`config.mk`:
```
export PLATFORM = ihp-sg13g2
export DESIGN_NAME = key_event_gen
export DESIGN_NICKNAME = d
export VERILOG_FILES = /design/src/rtl/key_event_pkg.sv /design/src/rtl/key_fsm.sv /design/src/rtl/key_event_gen.sv
export SDC_FILE = /design/constraint.sdc
export NUM_CORES = 1
export LEC_CHECK = 0
export BUFFER_PORTS_ARGS = -buffer_cell sg13g2_buf_4
export CAP_MARGIN = 5
export CORE_AREA = 25 25 193 229
export CTS_CLUSTER_DIAMETER = 100
export DETAILED_ROUTE_END_ITERATION = 6
export DIE_AREA = 0 0 218 254
export SETUP_SLACK_MARGIN = 0.15
export SLEW_MARGIN = 40
export SYNTH_ARGS = -nofsm -noshare
export SYNTH_HDL_FRONTEND = slang
export SYNTH_SLANG_ARGS = --single-unit
export TNS_END_PERCENT = 1
```
`constraint.sdc`:
```
create_clock -name Clk -period 2.34 [get_ports Clk]
set_clock_uncertainty 0.2 [all_clocks]
set_input_delay 0.351 -clock Clk [delete_from_list [all_inputs] [get_ports Clk]]
set_output_delay 0.351 -clock Clk [all_outputs]
set_load 0.005 [all_outputs]
```
`src/rtl/key_event_pkg.sv`:
```
// key_event_pkg: event/state encodings and counter sizing shared by key_event_gen (KEY_EVENT_REPEAT_EN enables REPEAT)
package key_event_pkg;

    typedef enum logic [1:0] {
        EV_PRESS   = 2'd0,
        EV_LONG    = 2'd1,
        EV_REPEAT  = 2'd2,
        EV_RELEASE = 2'd3
    } event_t;

    typedef enum logic [1:0] {
        ST_IDLE = 2'd0,
        ST_DOWN = 2'd1,
        ST_HELD = 2'd2
    } state_t;

    function automatic int cnt_width(input int a, input int b);
        return $clog2(((a > b) ? a : b) + 1);
    endfunction

endpackage

```
`src/rtl/key_fsm.sv`:
```
// key_fsm: per-key edge detector, IDLE/DOWN/HELD FSM, hold counter and one-entry pending slot (REPEAT under KEY_EVENT_REPEAT_EN)
module key_fsm
    import key_event_pkg::*;
#(
    parameter int LongCycles   = 50000,
    parameter int RepeatCycles = 10000
) (
    input  logic   Clk,
    input  logic   nRst,
    input  logic   Button,
    input  logic   Drain,
    output logic   PendValid,
    output event_t PendType,
    output logic   Dropped
);

    localparam int CntW = cnt_width(LongCycles, RepeatCycles);

    state_t            state, state_nx;
    logic [CntW-1:0]   cnt, cnt_nx;
    logic              btn_q, fire;
    event_t            ev;
    logic              press_edge, rel_edge;

    assign press_edge = btn_q & ~Button;
    assign rel_edge   = ~btn_q & Button;
    assign Dropped    = fire & PendValid & ~Drain;

    // Next state, counter and raised event; a release edge wins over a maturing LONG/REPEAT
    always_comb begin
        state_nx = state;
        cnt_nx   = (&cnt) ? cnt : cnt + 1'b1;
        fire     = 1'b0;
        ev       = EV_PRESS;
        case (state)
            ST_IDLE: begin
                cnt_nx = '0;
                if (press_edge) begin
                    state_nx = ST_DOWN;
                    fire     = 1'b1;
                end
            end
            ST_DOWN: begin
                if (rel_edge) begin
                    state_nx = ST_IDLE;
                    fire     = 1'b1;
                    ev       = EV_RELEASE;
                end else if (cnt == CntW'(LongCycles - 1)) begin
                    state_nx = ST_HELD;
                    cnt_nx   = '0;
                    fire     = 1'b1;
                    ev       = EV_LONG;
                end
            end
            ST_HELD: begin
                if (rel_edge) begin
                    state_nx = ST_IDLE;
                    fire     = 1'b1;
                    ev       = EV_RELEASE;
                end
`ifdef KEY_EVENT_REPEAT_EN
                else if (cnt == CntW'(RepeatCycles - 1)) begin
                    cnt_nx = '0;
                    fire   = 1'b1;
                    ev     = EV_REPEAT;
                end
`else
                cnt_nx = '0;
`endif
            end
            default: state_nx = ST_IDLE;
        endcase
    end

    // State, counter, edge register (reset to unpressed) and pending slot
    always_ff @(posedge Clk or negedge nRst) begin
        if (!nRst) begin
            state     <= ST_IDLE;
            cnt       <= '0;
            btn_q     <= 1'b1;
            PendValid <= 1'b0;
            PendType  <= EV_PRESS;
        end else begin
            state <= state_nx;
            cnt   <= cnt_nx;
            btn_q <= Button;
            if (fire && (!PendValid || Drain)) begin
                PendValid <= 1'b1;
                PendType  <= ev;
            end else if (Drain) begin
                PendValid <= 1'b0;
            end
        end
    end

endmodule

```
`src/rtl/key_event_gen.sv`:
```
// key_event_gen: turns debounced active-low keys into PRESS/LONG/REPEAT/RELEASE events on a valid/ready port (REPEAT needs KEY_EVENT_REPEAT_EN)
module key_event_gen
    import key_event_pkg::*;
#(
    parameter int ClockFrequency = 50000000,
    parameter int NumKeys        = 4,
    parameter int LongPressMs    = 1000,
    parameter int RepeatMs       = 200
) (
    input  logic               Clk,
    input  logic               nRst,
    input  logic [NumKeys-1:0] ButtonIn,
    output logic               EventValid,
    input  logic               EventReady,
    output logic [3:0]         EventKey,
    output logic [1:0]         EventType,
    output logic               EventDropped
);

    localparam int LongCycles   = (ClockFrequency / 1000) * LongPressMs;
    localparam int RepeatCycles = (ClockFrequency / 1000) * RepeatMs;

    logic [NumKeys-1:0] pend_valid, drain, dropped;
    event_t             pend_type [NumKeys];
    logic [3:0]         sel;
    event_t             sel_type;
    logic               load;

    assign load = ~EventValid | EventReady;

    for (genvar k = 0; k < NumKeys; k++) begin : gen_key
        key_fsm #(
            .LongCycles  (LongCycles),
            .RepeatCycles(RepeatCycles)
        ) u_key (
            .Clk      (Clk),
            .nRst     (nRst),
            .Button   (ButtonIn[k]),
            .Drain    (drain[k]),
            .PendValid(pend_valid[k]),
            .PendType (pend_type[k]),
            .Dropped  (dropped[k])
        );
    end

    // Fixed-priority pick of the lowest pending key, drained only when the output can load
    always_comb begin
        sel      = '0;
        sel_type = EV_PRESS;
        drain    = '0;
        for (int i = NumKeys - 1; i >= 0; i--) begin
            if (pend_valid[i]) begin
                sel      = 4'(i);
                sel_type = pend_type[i];
            end
        end
        for (int i = 0; i < NumKeys; i++) begin
            drain[i] = load & pend_valid[i] & (sel == 4'(i));
        end
    end

    // Output register holds steady under backpressure; dropped flag is sticky until reset
    always_ff @(posedge Clk or negedge nRst) begin
        if (!nRst) begin
            EventValid   <= 1'b0;
            EventKey     <= '0;
            EventType    <= '0;
            EventDropped <= 1'b0;
        end else begin
            if (load) begin
                EventValid <= |pend_valid;
                if (|pend_valid) begin
                    EventKey  <= sel;
                    EventType <= sel_type;
                end
            end
            EventDropped <= EventDropped | (|dropped);
        end
    end

endmodule

```
## Word-level counts from Yosys, hierarchy flattened

Cells that the tools add are included.

| cells by class | value |
|---|---|
| equal/unequal tests | 27 |
| bitwise operators | 39 |
| add/sub/neg operators | 4 |
| reduce and logical (&&, ||, !) cells | 36 |
| multiplexer cells | 88 |

Operators by type and width:

| kind | count |
|---|---|
| $mux 26 | 12 |
| $pmux 26 s2 | 4 |
| $add 26x1->26 const B | 4 |
| $eq 26x26->1 const B | 4 |
| $reduce_and 26->1 | 4 |
| $mux 2 | 30 |
| $mux 1 | 28 |
| $and 1x1->1 | 24 |
| $pmux 2 s3 | 4 |
| $ne 2x1->1 const B | 8 |
| $pmux 2 s2 | 4 |
| $not 1->1 | 13 |
| $ne 3x1->1 const B | 4 |
| $pmux 1 s3 | 4 |
| $reduce_and 3->1 | 4 |
| $eq 2x1->1 const B | 4 |
| $eq 2x2->1 const B | 4 |
| $eq 4x2->1 const B | 2 |
| $logic_not 2->1 | 4 |
| $mux 4 | 2 |
| $reduce_bool 2->1 | 4 |
| $reduce_or 2->1 | 4 |
| $reduce_or 4->1 | 2 |
| $eq 4x1->1 const B | 1 |
| other kinds (6) | 16 |

| storage, ports and cells | value |
|---|---|
| register bits | 136 |
| input bits | 7 |
| output and inout port bits | 8 |
| word-level logic and storage cells | 218 |

## Longest topological paths before layout

Gate-level depths: netlist of run 1.

| depth | value |
|---|---|
| depth in word-level cells | 10 |
| gate-level depth with buffers | 9 |
| depth with buffers taken out | 6 |

## Hierarchy

A second synthesis of run 1 with hierarchy kept.

| second synthesis, totals | value |
|---|---|
| cell total of the unflattened synthesis | 751 |
| area, all modules | 13094.3 µm² |

Modules (own cells, without submodules):

| module | cells an instance | area an instance (µm²) | sequential area each (µm²) | times used |
|---|---|---|---|---|
| key_fsm at gen_key[1].u_key ... | 177 | 3111.7 | 1567.6 | 2 |
| key_fsm at gen_key[3].u_key | 181 | 3113.4 | 1567.6 | 1 |
| key_fsm at gen_key[0].u_key | 171 | 3089.9 | 1567.6 | 1 |
| key_event_gen | 45 | 667.6 | 293.9 | 1 |

## Least setup slack after synthesis of run 1

No wires, ideal clock.

| timing path | value |
|---|---|
| path kind | reg2reg |
| start | register gen_key[1].u_key.cnt[1] |
| end | register gen_key[1].u_key.cnt[12] |
| setup slack | 681 ps |
| cell stages (with the launch flop) | 9 |
| setup time | 131 ps |
| data required time | 2009 ps |
| arrival time | 1329 ps |
| buffers on the path | 2 |
| clock period less this slack | 1659 ps |
| path through | dfrbpq_1 -> and4_1 -> buf_8 -> nand4_1 -> nor4_2 -> nand2b_2 -> o21ai_1 -> buf_8 -> a21oi_2 |

| on the way | value |
|---|---|
| cells in the longest elaborated chain, start to end | 5 |

Ends and longest elaborated chain:

| item | line | text |
|---|---|---|
| start, declared | key_fsm.sv:20 | `logic [CntW-1:0] cnt, cnt_nx;` |
| start signal, assigned | key_fsm.sv:85 | `cnt <= cnt_nx;` |
| $add 26x1->26 or $reduce_and 26->1 (tied branches) | key_fsm.sv:32 | `cnt_nx = (&cnt) ? cnt : cnt + 1'b1;` |
| $mux 26 | key_fsm.sv:32 |  |
| $mux 26 | key_fsm.sv:48 | `end else if (cnt == CntW'(LongCycles - 1)) begin` |
| $mux 26 | key_fsm.sv:44 | `if (rel_edge) begin` |
| $pmux 26 s2 (*) | key_fsm.sv:35 | `case (state)` |
| named net gen_key[1].u_key.cnt_nx[12] | key_fsm.sv:20 |  |

Mark *: on every way through the listed nets, which the timed path passes. The rest lies on a longest branch.
A chain may end at the register's enable or synchronous reset.

## Final worst setup path of run 1

| timing path | value |
|---|---|
| start | register gen_key[1].u_key.cnt[1] |
| end | register gen_key[1].u_key.cnt[14] |

The elaborated chain is that of the path after synthesis.

==> results of run 1 <==
[metrics by stage]
step           area, um2  hold WS (ns)
5_1_grt            14600        0.0709
3_5_place_dp       13000        0.0872
4_1_cts            14600        0.0697
3_3_place_gp       13000        0.0848
2_1_floorplan      12900        0.0633
6_report           14600        0.0909
[how the worst max path moves through the flow]
| stage | slack (ns) | start | end | cells past startpoint |
|---|---|---|---|---|
| finish | 0.34 | gen_key[1].u_key.cnt[1]$_DFF_PN0_ | gen_key[1].u_key.cnt[14]$_DFF_PN0_ | 7 |
| global route | 0.21 | gen_key[1].u_key.cnt[0]$_DFF_PN0_ | gen_key[1].u_key.cnt[14]$_DFF_PN0_ | 7 |
| CTS | 0.33 | gen_key[2].u_key.cnt[0]$_DFF_PN0_ | gen_key[2].u_key.cnt[23]$_DFF_PN0_ | 6 |
| detailed placement | 0.34 | gen_key[2].u_key.cnt[0]$_DFF_PN0_ | gen_key[2].u_key.cnt[23]$_DFF_PN0_ | 6 |
| global placement | 0.40 | gen_key[2].u_key.cnt[0]$_DFF_PN0_ | gen_key[2].u_key.cnt[23]$_DFF_PN0_ | 6 |
| floorplan | 0.68 | gen_key[1].u_key.cnt[1]$_DFF_PN0_ | gen_key[1].u_key.cnt[12]$_DFF_PN0_ | 8 |
[layer usage]
metal	vias to the layer above	global-route usage (%)
Metal1	2913	-
Metal2	2475	13.6
Metal3	74	6.78
Metal4	0	0.0552
Metal5	-	0
[cells in the final DEF (no fill, tap or decap), types with 3 or more instances in the layout]
cell type      Yosys  layout
nor3_2             3       3
and3_1            12      12
nand2_1           39      39
and2_1            23      23
or2_1             12      12
nor2_1            39      39
and4_1            21      21
dfrbpq_1         134     134
a21o_1            15      15
mux2_1             4       4
nor3_1            25      25
buf_8              3      34
nand3_1           33      33
buf_16             0      16
dlygate4sd3_1      0       4
a21oi_1          112     112
xnor2_1           37      37
buf_4              3      13
inv_1             28      34
a221oi_1           3       3
xor2_1            35      35
a22oi_1            9       9
nand3b_1           7       7
o21ai_1           34      34
nand2b_1          18      18
buf_1             44      55
nor4_1             9       9
nand4_1           23      23
a21oi_2            9       9
nor4_2             3       3
nor2b_1           11      11
[logic make-up after synthesis]
| logic type | after synthesis |
|---|---|
| other | 1 |
| AND/OR/NAND/NOR | 284 |
| multiplexers | 4 |
| buffers and inverters | 87 |
| flip-flops | 134 |
| XOR/XNOR | 72 |
| AO/OA/AOI/OAI | 182 |
[cell type report]
class                           count  area, um2  share of cell area [%]
Multi-Input combinational cell    542       5670                    38.7
Sequential cell                   134       6560                    44.9
Clock buffer                       49       1500                    10.3
Timing Repair Buffer               75        695                    4.75
Tie cell                            2       14.5                  0.0992
Clock inverter                      6       32.7                   0.223
Inverter                           28        152                    1.04
[power by group]
group	internal [uW]	total, uW	switching [uW]
clock network	2030	2860	825
registers	3330	3440	110
logic	202	472	270
[flip-flops by register name (all words and copies together), names as in the netlist]
signal	flops
gen_key.u_key.btn_q	4
EventKey	2
EventValid	1
gen_key.u_key.PendType	8
gen_key.u_key.cnt	104
EventDropped	1
gen_key.u_key.PendValid	4
EventType	2
gen_key.u_key.state	8
[critical path: stages, from the launching register on]
cell	delay, ns
dfrbpq_1	0.21
and4_1	0.25
nand4_1	0.27
nor4_2	0.30
nand2b_2	0.08
o21ai_1	0.34
buf_8	0.19
a21oi_2	0.03
[timing repair]
item                                    CTS  global route
hold endpoints to repair                  5             0
endpoints found under the setup margin    0             3
hold buffers                              4             0
resized for setup                         0             0
setup buffers                             0             2
==> metrics.yaml, run 1 <==
portBuffers: 12
num_antenna_cells: 0
insertion_delay_ns: 0.38
via_count: 5462
endpoint_kind: "flop"
place_ws_ns: 0.342
synth_commonest_cells: "dfrbpq_1 (134), a21oi_1 (112), buf_1 (44)"
synthMuxAreaShare_pct: 0.562
r2r_end: "gen_key[1].u_key.cnt[14]$_DFF_PN0_"
cellLeakagePower_uw: 1.26
period_needed_ns: 2.00
drt_iter0_markers: 297
maxSlewHeadroom_pct: 83.3
synth_comb_area_leader: "simple AND/OR/NAND/NOR gates"
grt.overflow.total: 0
yosys.area_share.simple_pct: 21.4
status: "complete, but fails checks"
synth-main-ff-cell: "dfrbpq_1"
cts_tree: "built"
finalWorstSetupSlack_ns: 0.338
power_density_mw_per_mm2: 463
gp_congestion: 0.461
grtUsageTotal_pct: 4.92
avgRoutedWirePerCell_um: 23.5
synth-compound-area-share_pct: 13.8
path_class: "flop to flop"
coreArea_mm2: 0.0336
synth_top_area_cell: "dfrbpq_1"
wirelength_metal2_um: 11700
avgSynthCellArea_um2: 16.9
area_growth_pct: 13.4
slew_viol_final: 0
violations: "fanout limit"
row_count: 53
num_io_pins: 15
regToRegSetupSlack_ns: 0.34
setup_viol: 0
synth_seq_cells: 134
metal3_length_um: 7630
cp-start-kind: "flop"
timing.rr.start: "gen_key[1].u_key.cnt[1]$_DFF_PN0_"
clockRootBuffer: "buf_8"
clk_pin_slew_ns: 0.03
ff2ff_path_depth: 7
tns_ns: 0
antenna_left: 0
synth_xor_area_share_pct: 8.10
finalPower_uw: 6770
clockBufferDepth: 3
dp_hpwl_um: 13900
grt_pass1_wl_um: 33100
grt_pass1_vias: 5543
drive_gt1_share_pct: 9.81
avgViaCountPerCell: 6.53
first_pass_iters: 4
yosys-top-cells-area: "dfrbpq_1 (51%), a21oi_1 (7.9%), xnor2_1 (4.2%)"
drv_cap: 0
top_layer: "Metal4"
ys_warn_count: 1
grt_max_degree: 17
die_h_um: 254
htreeDepth: 5
syn_inst: 764
instances_no_fill: 836
hold_class: "flop to flop"
synth_top_area_share_pct: 50.9
min_from: "gen_key[1].u_key.PendType[1]$_DFFE_PN0P_"
post-synth-top-count-cell: "dfrbpq_1"
nFillCells: 2024
hold_violations: 0
worstHoldEndpoint: "gen_key[1].u_key.PendType[1]$_DFFE_PN0P_"
drc: 0
synth-seq-area-share_pct: 50.9
peakVddDrop_uv: 15000
wl_um: 19700
dp.cells: 775
drv_fanout: 1
taps: 0
whs_path_depth: 2
numCtsBuffers: 49
initial_core_util_pct: 38.5
fp.dieW_um: 218
post-route-period-util_pct: 85.6
antenna_found_initial: 0
rsz0062_at_grt: "false"
nets: 839
path_max_fanout: 8
die_area_mm2: 0.0554
netlist_area_mm2: 0.0129
arrival_ns: 2.04
clock-sinks: 134
wl_metal4_um: 361
final_util_pct: 43.6
max_freq_mhz: 499
yosys.cell_types.count: 35
cp.required_ns: 2.38
max_slew.worst_pin.slew_ns: 0.419
(Power assumes the default switching activity.)
==> run 2: changes to the inputs <==
HOLD_SLACK_MARGIN = 0.06   (was not set)
PLACE_DENSITY = 0.62   (was not set)
==> run 2 against run 1 <==
Against the previous run: the run still ends with fanout limit unresolved; via count shrank 2.5%; first-iteration DRC count shrank 15%; largest cell class unchanged; fmax shrank 0.78%; non-clock buffer count decreased by 1; global-route usage decreased by 0.17 points; sequential power hardly changed; critical path type unchanged; critical path depth did not move.
==> metrics.yaml, run 2 (same netlist as run 1, synthesis figures left out) <==
status: "complete, but fails checks"
violations: "fanout limit"
avgRoutedWirePerCell_um: 23.0
dp_hpwl_um: 14000
first_pass_iters: 4
crit_cells: 7
cts_tree: "built"
worstPathCellList: "and4_1, nand4_1, nor4_2, nand2b_2, o21ai_1, buf_2, a21oi_2"
maxSlewHeadroom_pct: 85.6
layout_common_cells: "dfrbpq_1 (134), a21oi_1 (112), buf_1 (52), nand2_1 (39), nor2_1 (39)"
grt.overflow.total: 0
num_io_pins: 15
clockBufferDepth: 3
rsz0062_at_grt: "false"
setup_viol: 0
drv_cap: 0
regArea_mm2: 0.00656
nets: 838
area_growth_pct: 13.3
min_from: "gen_key[1].u_key.PendType[1]$_DFFE_PN0P_"
hold_class: "flop to flop"
drt_iter0_markers: 253
drc: 0
wl_um: 19200
num_antenna_cells: 0
fin_hold_ws_ns: 0.0833
ff2ff_path_depth: 7
r2r_end: "gen_key[1].u_key.cnt[17]$_DFF_PN0_"
drv_fanout: 1
max_stage_delay_ns: 0.31
post-route-period-util_pct: 86.2
grt_pass1_vias: 5420
tns_ns: 0
multi_input_area_mm2: 0.00567
taps: 0
max_freq_mhz: 496
startpoint: "gen_key[1].u_key.cnt[1]$_DFF_PN0_"
path_class: "flop to flop"
cp.required_ns: 2.37
period_needed_ns: 2.02
arrival_ns: 2.05
grtUsageTotal_pct: 4.75
coreArea_mm2: 0.0336
avgViaCountPerCell: 6.38
largest_reg_flops: 104
nFillCells: 2006
finalWorstSetupSlack_ns: 0.322
slew_viol_final: 0
regMostFlops: "gen_key.u_key.cnt"
crit_end: "gen_key[1].u_key.cnt[17]$_DFF_PN0_"
final_common_cell: "dfrbpq_1"
initial_core_util_pct: 38.5
fp.dieW_um: 218
endpoint_kind: "flop"
path_max_fanout: 8
antenna_found_initial: 0
numCtsBuffers: 49
max_slew.worst_pin.slew_ns: 0.362
row_count: 53
antenna_left: 0
timing.rr.start: "gen_key[1].u_key.cnt[1]$_DFF_PN0_"
final_util_pct: 43.6
insertion_delay_ns: 0.37
grt_pass1_wl_um: 31900
clock-sinks: 134
power_density_mw_per_mm2: 461
clockRootBuffer: "buf_8"
grt_max_degree: 17
regToRegSetupSlack_ns: 0.32
die_h_um: 254
hold_violations: 0
cp_slowest_cell: "nor4_2"
cellLeakagePower_uw: 1.27
reg_top3: "gen_key.u_key.cnt: 104 flops, gen_key.u_key.PendType: 8 flops, gen_key.u_key.state: 8 flops"
gp_congestion: 0.460
clk_pin_slew_ns: 0.03
crit_buf_inv: 1
via_count: 5327
htreeDepth: 5
portBuffers: 12
die_area_mm2: 0.0554
drive_gt1_share_pct: 9.94
peakVddDrop_uv: 5830
cp-start-kind: "flop"
place_ws_ns: 0.334
cp_top_family: "simple AND/OR/NAND/NOR gates"
[run 2: cell types whose count changed in the layout (fill, tap and decap cells not counted), sizes merged]
| cell | delta |
|---|---|
| buf | -2 |
| dlygate4sd3 | +1 |
[run 2: worst reg2reg max path, stage by stage (launching register included)]
cell,delay (ns)
dfrbpq_1,0.21
and4_1,0.25
nand4_1,0.28
nor4_2,0.31
nand2b_2,0.08
o21ai_1,0.27
buf_2,0.24
a21oi_2,0.05
[run 2: worst min path at each step]
stage,endpoint,slack [ns],depth (start not counted)
CTS,EventValid$_DFFE_PN0P_,0.08,3
global route,EventValid$_DFFE_PN0P_,0.07,3
detailed placement,gen_key[1].u_key.PendType[1]$_DFFE_PN0P_,0.08,2
floorplan,gen_key[1].u_key.PendType[1]$_DFFE_PN0P_,0.06,2
global placement,gen_key[1].u_key.PendType[1]$_DFFE_PN0P_,0.08,2
finish,gen_key[1].u_key.PendType[1]$_DFFE_PN0P_,0.08,2
[run 2: final cells by class]
| type | count | share of cell area, % |
|---|---|---|
| inverters | 28 | 1.04 |
| repair buffers | 74 | 4.68 |
| tie cells | 2 | 0.0993 |
| flip-flops and latches | 134 | 44.9 |
| clock buffers | 49 | 10.3 |
| multi-input cells | 542 | 38.8 |
| clock inverters | 6 | 0.223 |
[run 2: metrics by stage]
stage                     instances  area [um2]  total power [uW]
after floorplan                 765       12900              3750
after global placement          775       13000              3920
after detailed placement        775       13000              3930
after CTS                       835       14600              6790
after global routing            835       14600              6980
final                           835       14600              6750
[run 2: metal layers]
layer | vias up | GRT usage (%) | routed length, um
Metal4 | 0 | 0 | 157
Metal3 | 38 | 6.80 | 7520
Metal5 | - | 0 | 0
Metal2 | 2378 | 12.9 | 11500
Metal1 | 2911 | - | -
[run 2: power by group]
part | switching (uW) | internal (uW) | total (uW)
logic | 270 | 199 | 469
clock network | 806 | 2030 | 2840
registers | 107 | 3330 | 3440
[run 2: timing repair]
| item | 4_1_cts | 5_1_grt |
|---|---|---|
| hold buffers | 5 | 0 |
| setup buffers | 0 | 0 |
| resized for setup | 0 | 0 |
| endpoints found under the hold margin | 10 | 0 |
==> run 3: changes to the inputs <==
CORE_AREA = 25 25 190 226   (was 25 25 193 229)
DIE_AREA = 0 0 215 251   (was 0 0 218 254)
PLACE_DENSITY = 0.63   (was 0.62)
==> run 3 against run 2 <==
Against the previous run: the flow still finishes with violations (fanout limit); clock-buffer cell count is the same; die area is 2.5% lower; combinational power barely moved; highest routed layer unchanged; sequential share of layout area is essentially flat; setup slack got worse by 0.0028 ns; first-iteration DRC count down 0.40%; via count is 0.11% higher; core utilization is 1.8 points higher; sequential cell count did not move; critical endpoint is now gen_key[1].u_key.cnt[22]$_DFF_PN0_; largest power group unchanged.
==> metrics.yaml, run 3 (same netlist as run 1, synthesis figures left out) <==
peakVddDrop_uv: 7610
avgViaCountPerCell: 6.39
clock-sinks: 134
drv_cap: 0
clockRootBuffer: "buf_8"
avgRoutedWirePerCell_um: 23.4
grt_pass1_wl_um: 32900
taps: 0
regMostFlops: "gen_key.u_key.cnt"
power_density_mw_per_mm2: 463
wl_um: 19500
drc: 0
post-route-period-util_pct: 86.4
antenna_found_initial: 0
rsz0062_at_grt: "false"
period_needed_ns: 2.02
coreArea_mm2: 0.0323
path_max_fanout: 8
grt_pass1_vias: 5555
slew_viol_final: 0
gp_congestion: 0.476
num_antenna_cells: 0
regArea_mm2: 0.00656
arrival_ns: 2.06
area_growth_pct: 13.3
grtUsagemetal2_pct: 13.6
cp.required_ns: 2.37
row_count: 52
die_h_um: 251
insertion_delay_ns: 0.37
final_cell_area_mm2: 0.0146
via_count: 5333
drive_gt1_share_pct: 10.1
path_class: "flop to flop"
layout_common_cells: "dfrbpq_1 (134), a21oi_1 (112), buf_1 (51), nand2_1 (39), nor2_1 (39)"
drt_iter0_markers: 252
grtUsagemetal4_pct: 0
fp.dieW_um: 215
numCtsBuffers: 49
maxSlewHeadroom_pct: 86.5
worstPathCellList: "and4_1, nand4_1, nor4_2, nand2b_2, o21ai_1, buf_4, a21oi_2"
busiest_layer: "Metal2"
setup_viol: 0
htreeDepth: 5
nFillCells: 1900
hold_class: "flop to flop"
tns_ns: 0
nets: 838
grt_max_degree: 17
max_freq_mhz: 495
clockBufferDepth: 3
die_area_mm2: 0.0540
dp_hpwl_um: 14000
reg_top3: "gen_key.u_key.cnt: 104 flops, gen_key.u_key.PendType: 8 flops, gen_key.u_key.state: 8 flops"
cts_setup_buffers: 0
hold_violations: 0
cp_slowest_cell: "nor4_2"
clk_pin_slew_ns: 0.02
cts_tree: "built"
portBuffers: 12
antenna_left: 0
cellLeakagePower_uw: 1.19
endpoint_kind: "flop"
place_area_mm2: 0.0130
max_slew.worst_pin.slew_ns: 0.338
drv_fanout: 1
cp-start-kind: "flop"
max_stage_delay_ns: 0.31
final_common_cell: "dfrbpq_1"
violations: "fanout limit"
initial_core_util_pct: 40.0
grt.overflow.total: 0
num_io_pins: 15
multi_input_area_mm2: 0.00567
status: "complete, but fails checks"
grtUsageTotal_pct: 5.09
first_pass_iters: 5
grtUsagemetal3_pct: 7.41
largest_reg_flops: 104
==> run 3: cell types whose count changed in the layout (fill, tap and decap cells not counted) <==
| cell | previous run | this run |
|---|---|---|
| buf_2 | 4 | 5 |
| buf_1 | 52 | 51 |
==> run 3: where the power goes <==
group	internal, uW	switching, uW	total [uW]
Sequential	3330	110	3440
Clock	2030	827	2860
Combinational	200	269	469
Total	5560	1210	6770
==> run 3: metal layers <==
metal	wire length, um	up-vias
Metal3	7830	36
Metal1	-	2909
Metal4	169	0
Metal5	0	-
Metal2	11500	2388
==> run 3: metrics by stage <==
stage | instances | hold slack [ns] | total power [uW] | setup slack, ns | utilization, %
6_report | 835 | 0.0862 | 6770 | 0.319 | 45.3
5_1_grt | 835 | 0.0739 | 7000 | 0.166 | 45.3
4_1_cts | 835 | 0.0798 | 6820 | 0.322 | 45.3
3_5_place_dp | 775 | 0.0790 | 3930 | 0.348 | 40.3
3_3_place_gp | 775 | 0.0794 | 3930 | 0.427 | 40.3
2_1_floorplan | 765 | 0.0633 | 3750 | 0.681 | -
==> run 3: cell type report <==
cell class,instances,area share (%)
flip-flops and latches,134,44.9
clock buffers,49,10.3
tie cells,2,0.0993
repair buffers,74,4.69
inverters,28,1.04
clock inverters,6,0.223
multi-input cells,542,38.8
==> run 3: timing repair <==
action,in CTS,in global routing
hold buffers,5,0
hold endpoints to repair,10,0
gates resized for setup,0,0
==> run 3: final timing paths <==
check,start,end,slack [ns],cells after the start
worst max-delay path,gen_key[1].u_key.cnt[0]$_DFF_PN0_,gen_key[1].u_key.cnt[22]$_DFF_PN0_,0.32,7
worst min-delay path,gen_key[1].u_key.PendType[1]$_DFFE_PN0P_,gen_key[1].u_key.PendType[1]$_DFFE_PN0P_,0.09,2
worst max register to register,gen_key[1].u_key.cnt[0]$_DFF_PN0_,gen_key[1].u_key.cnt[22]$_DFF_PN0_,0.32,7
worst min register to register,gen_key[1].u_key.PendType[1]$_DFFE_PN0P_,gen_key[1].u_key.PendType[1]$_DFFE_PN0P_,0.09,2
max in group asynchronous,nRst,gen_key[0].u_key.cnt[25]$_DFF_PN0_,0.96,5
min in group asynchronous,nRst,gen_key[0].u_key.PendType[0]$_DFFE_PN0P_,0.38,2
==> run 3: worst max-delay path, delay by kind of cell (launching register included) <==
family / cells / cell delay [ns]
AND/OR/NAND/NOR: 4 / 0.90
AO/OA/AOI/OAI: 2 / 0.32
flip-flops: 1 / 0.23
buffers and inverters: 1 / 0.23
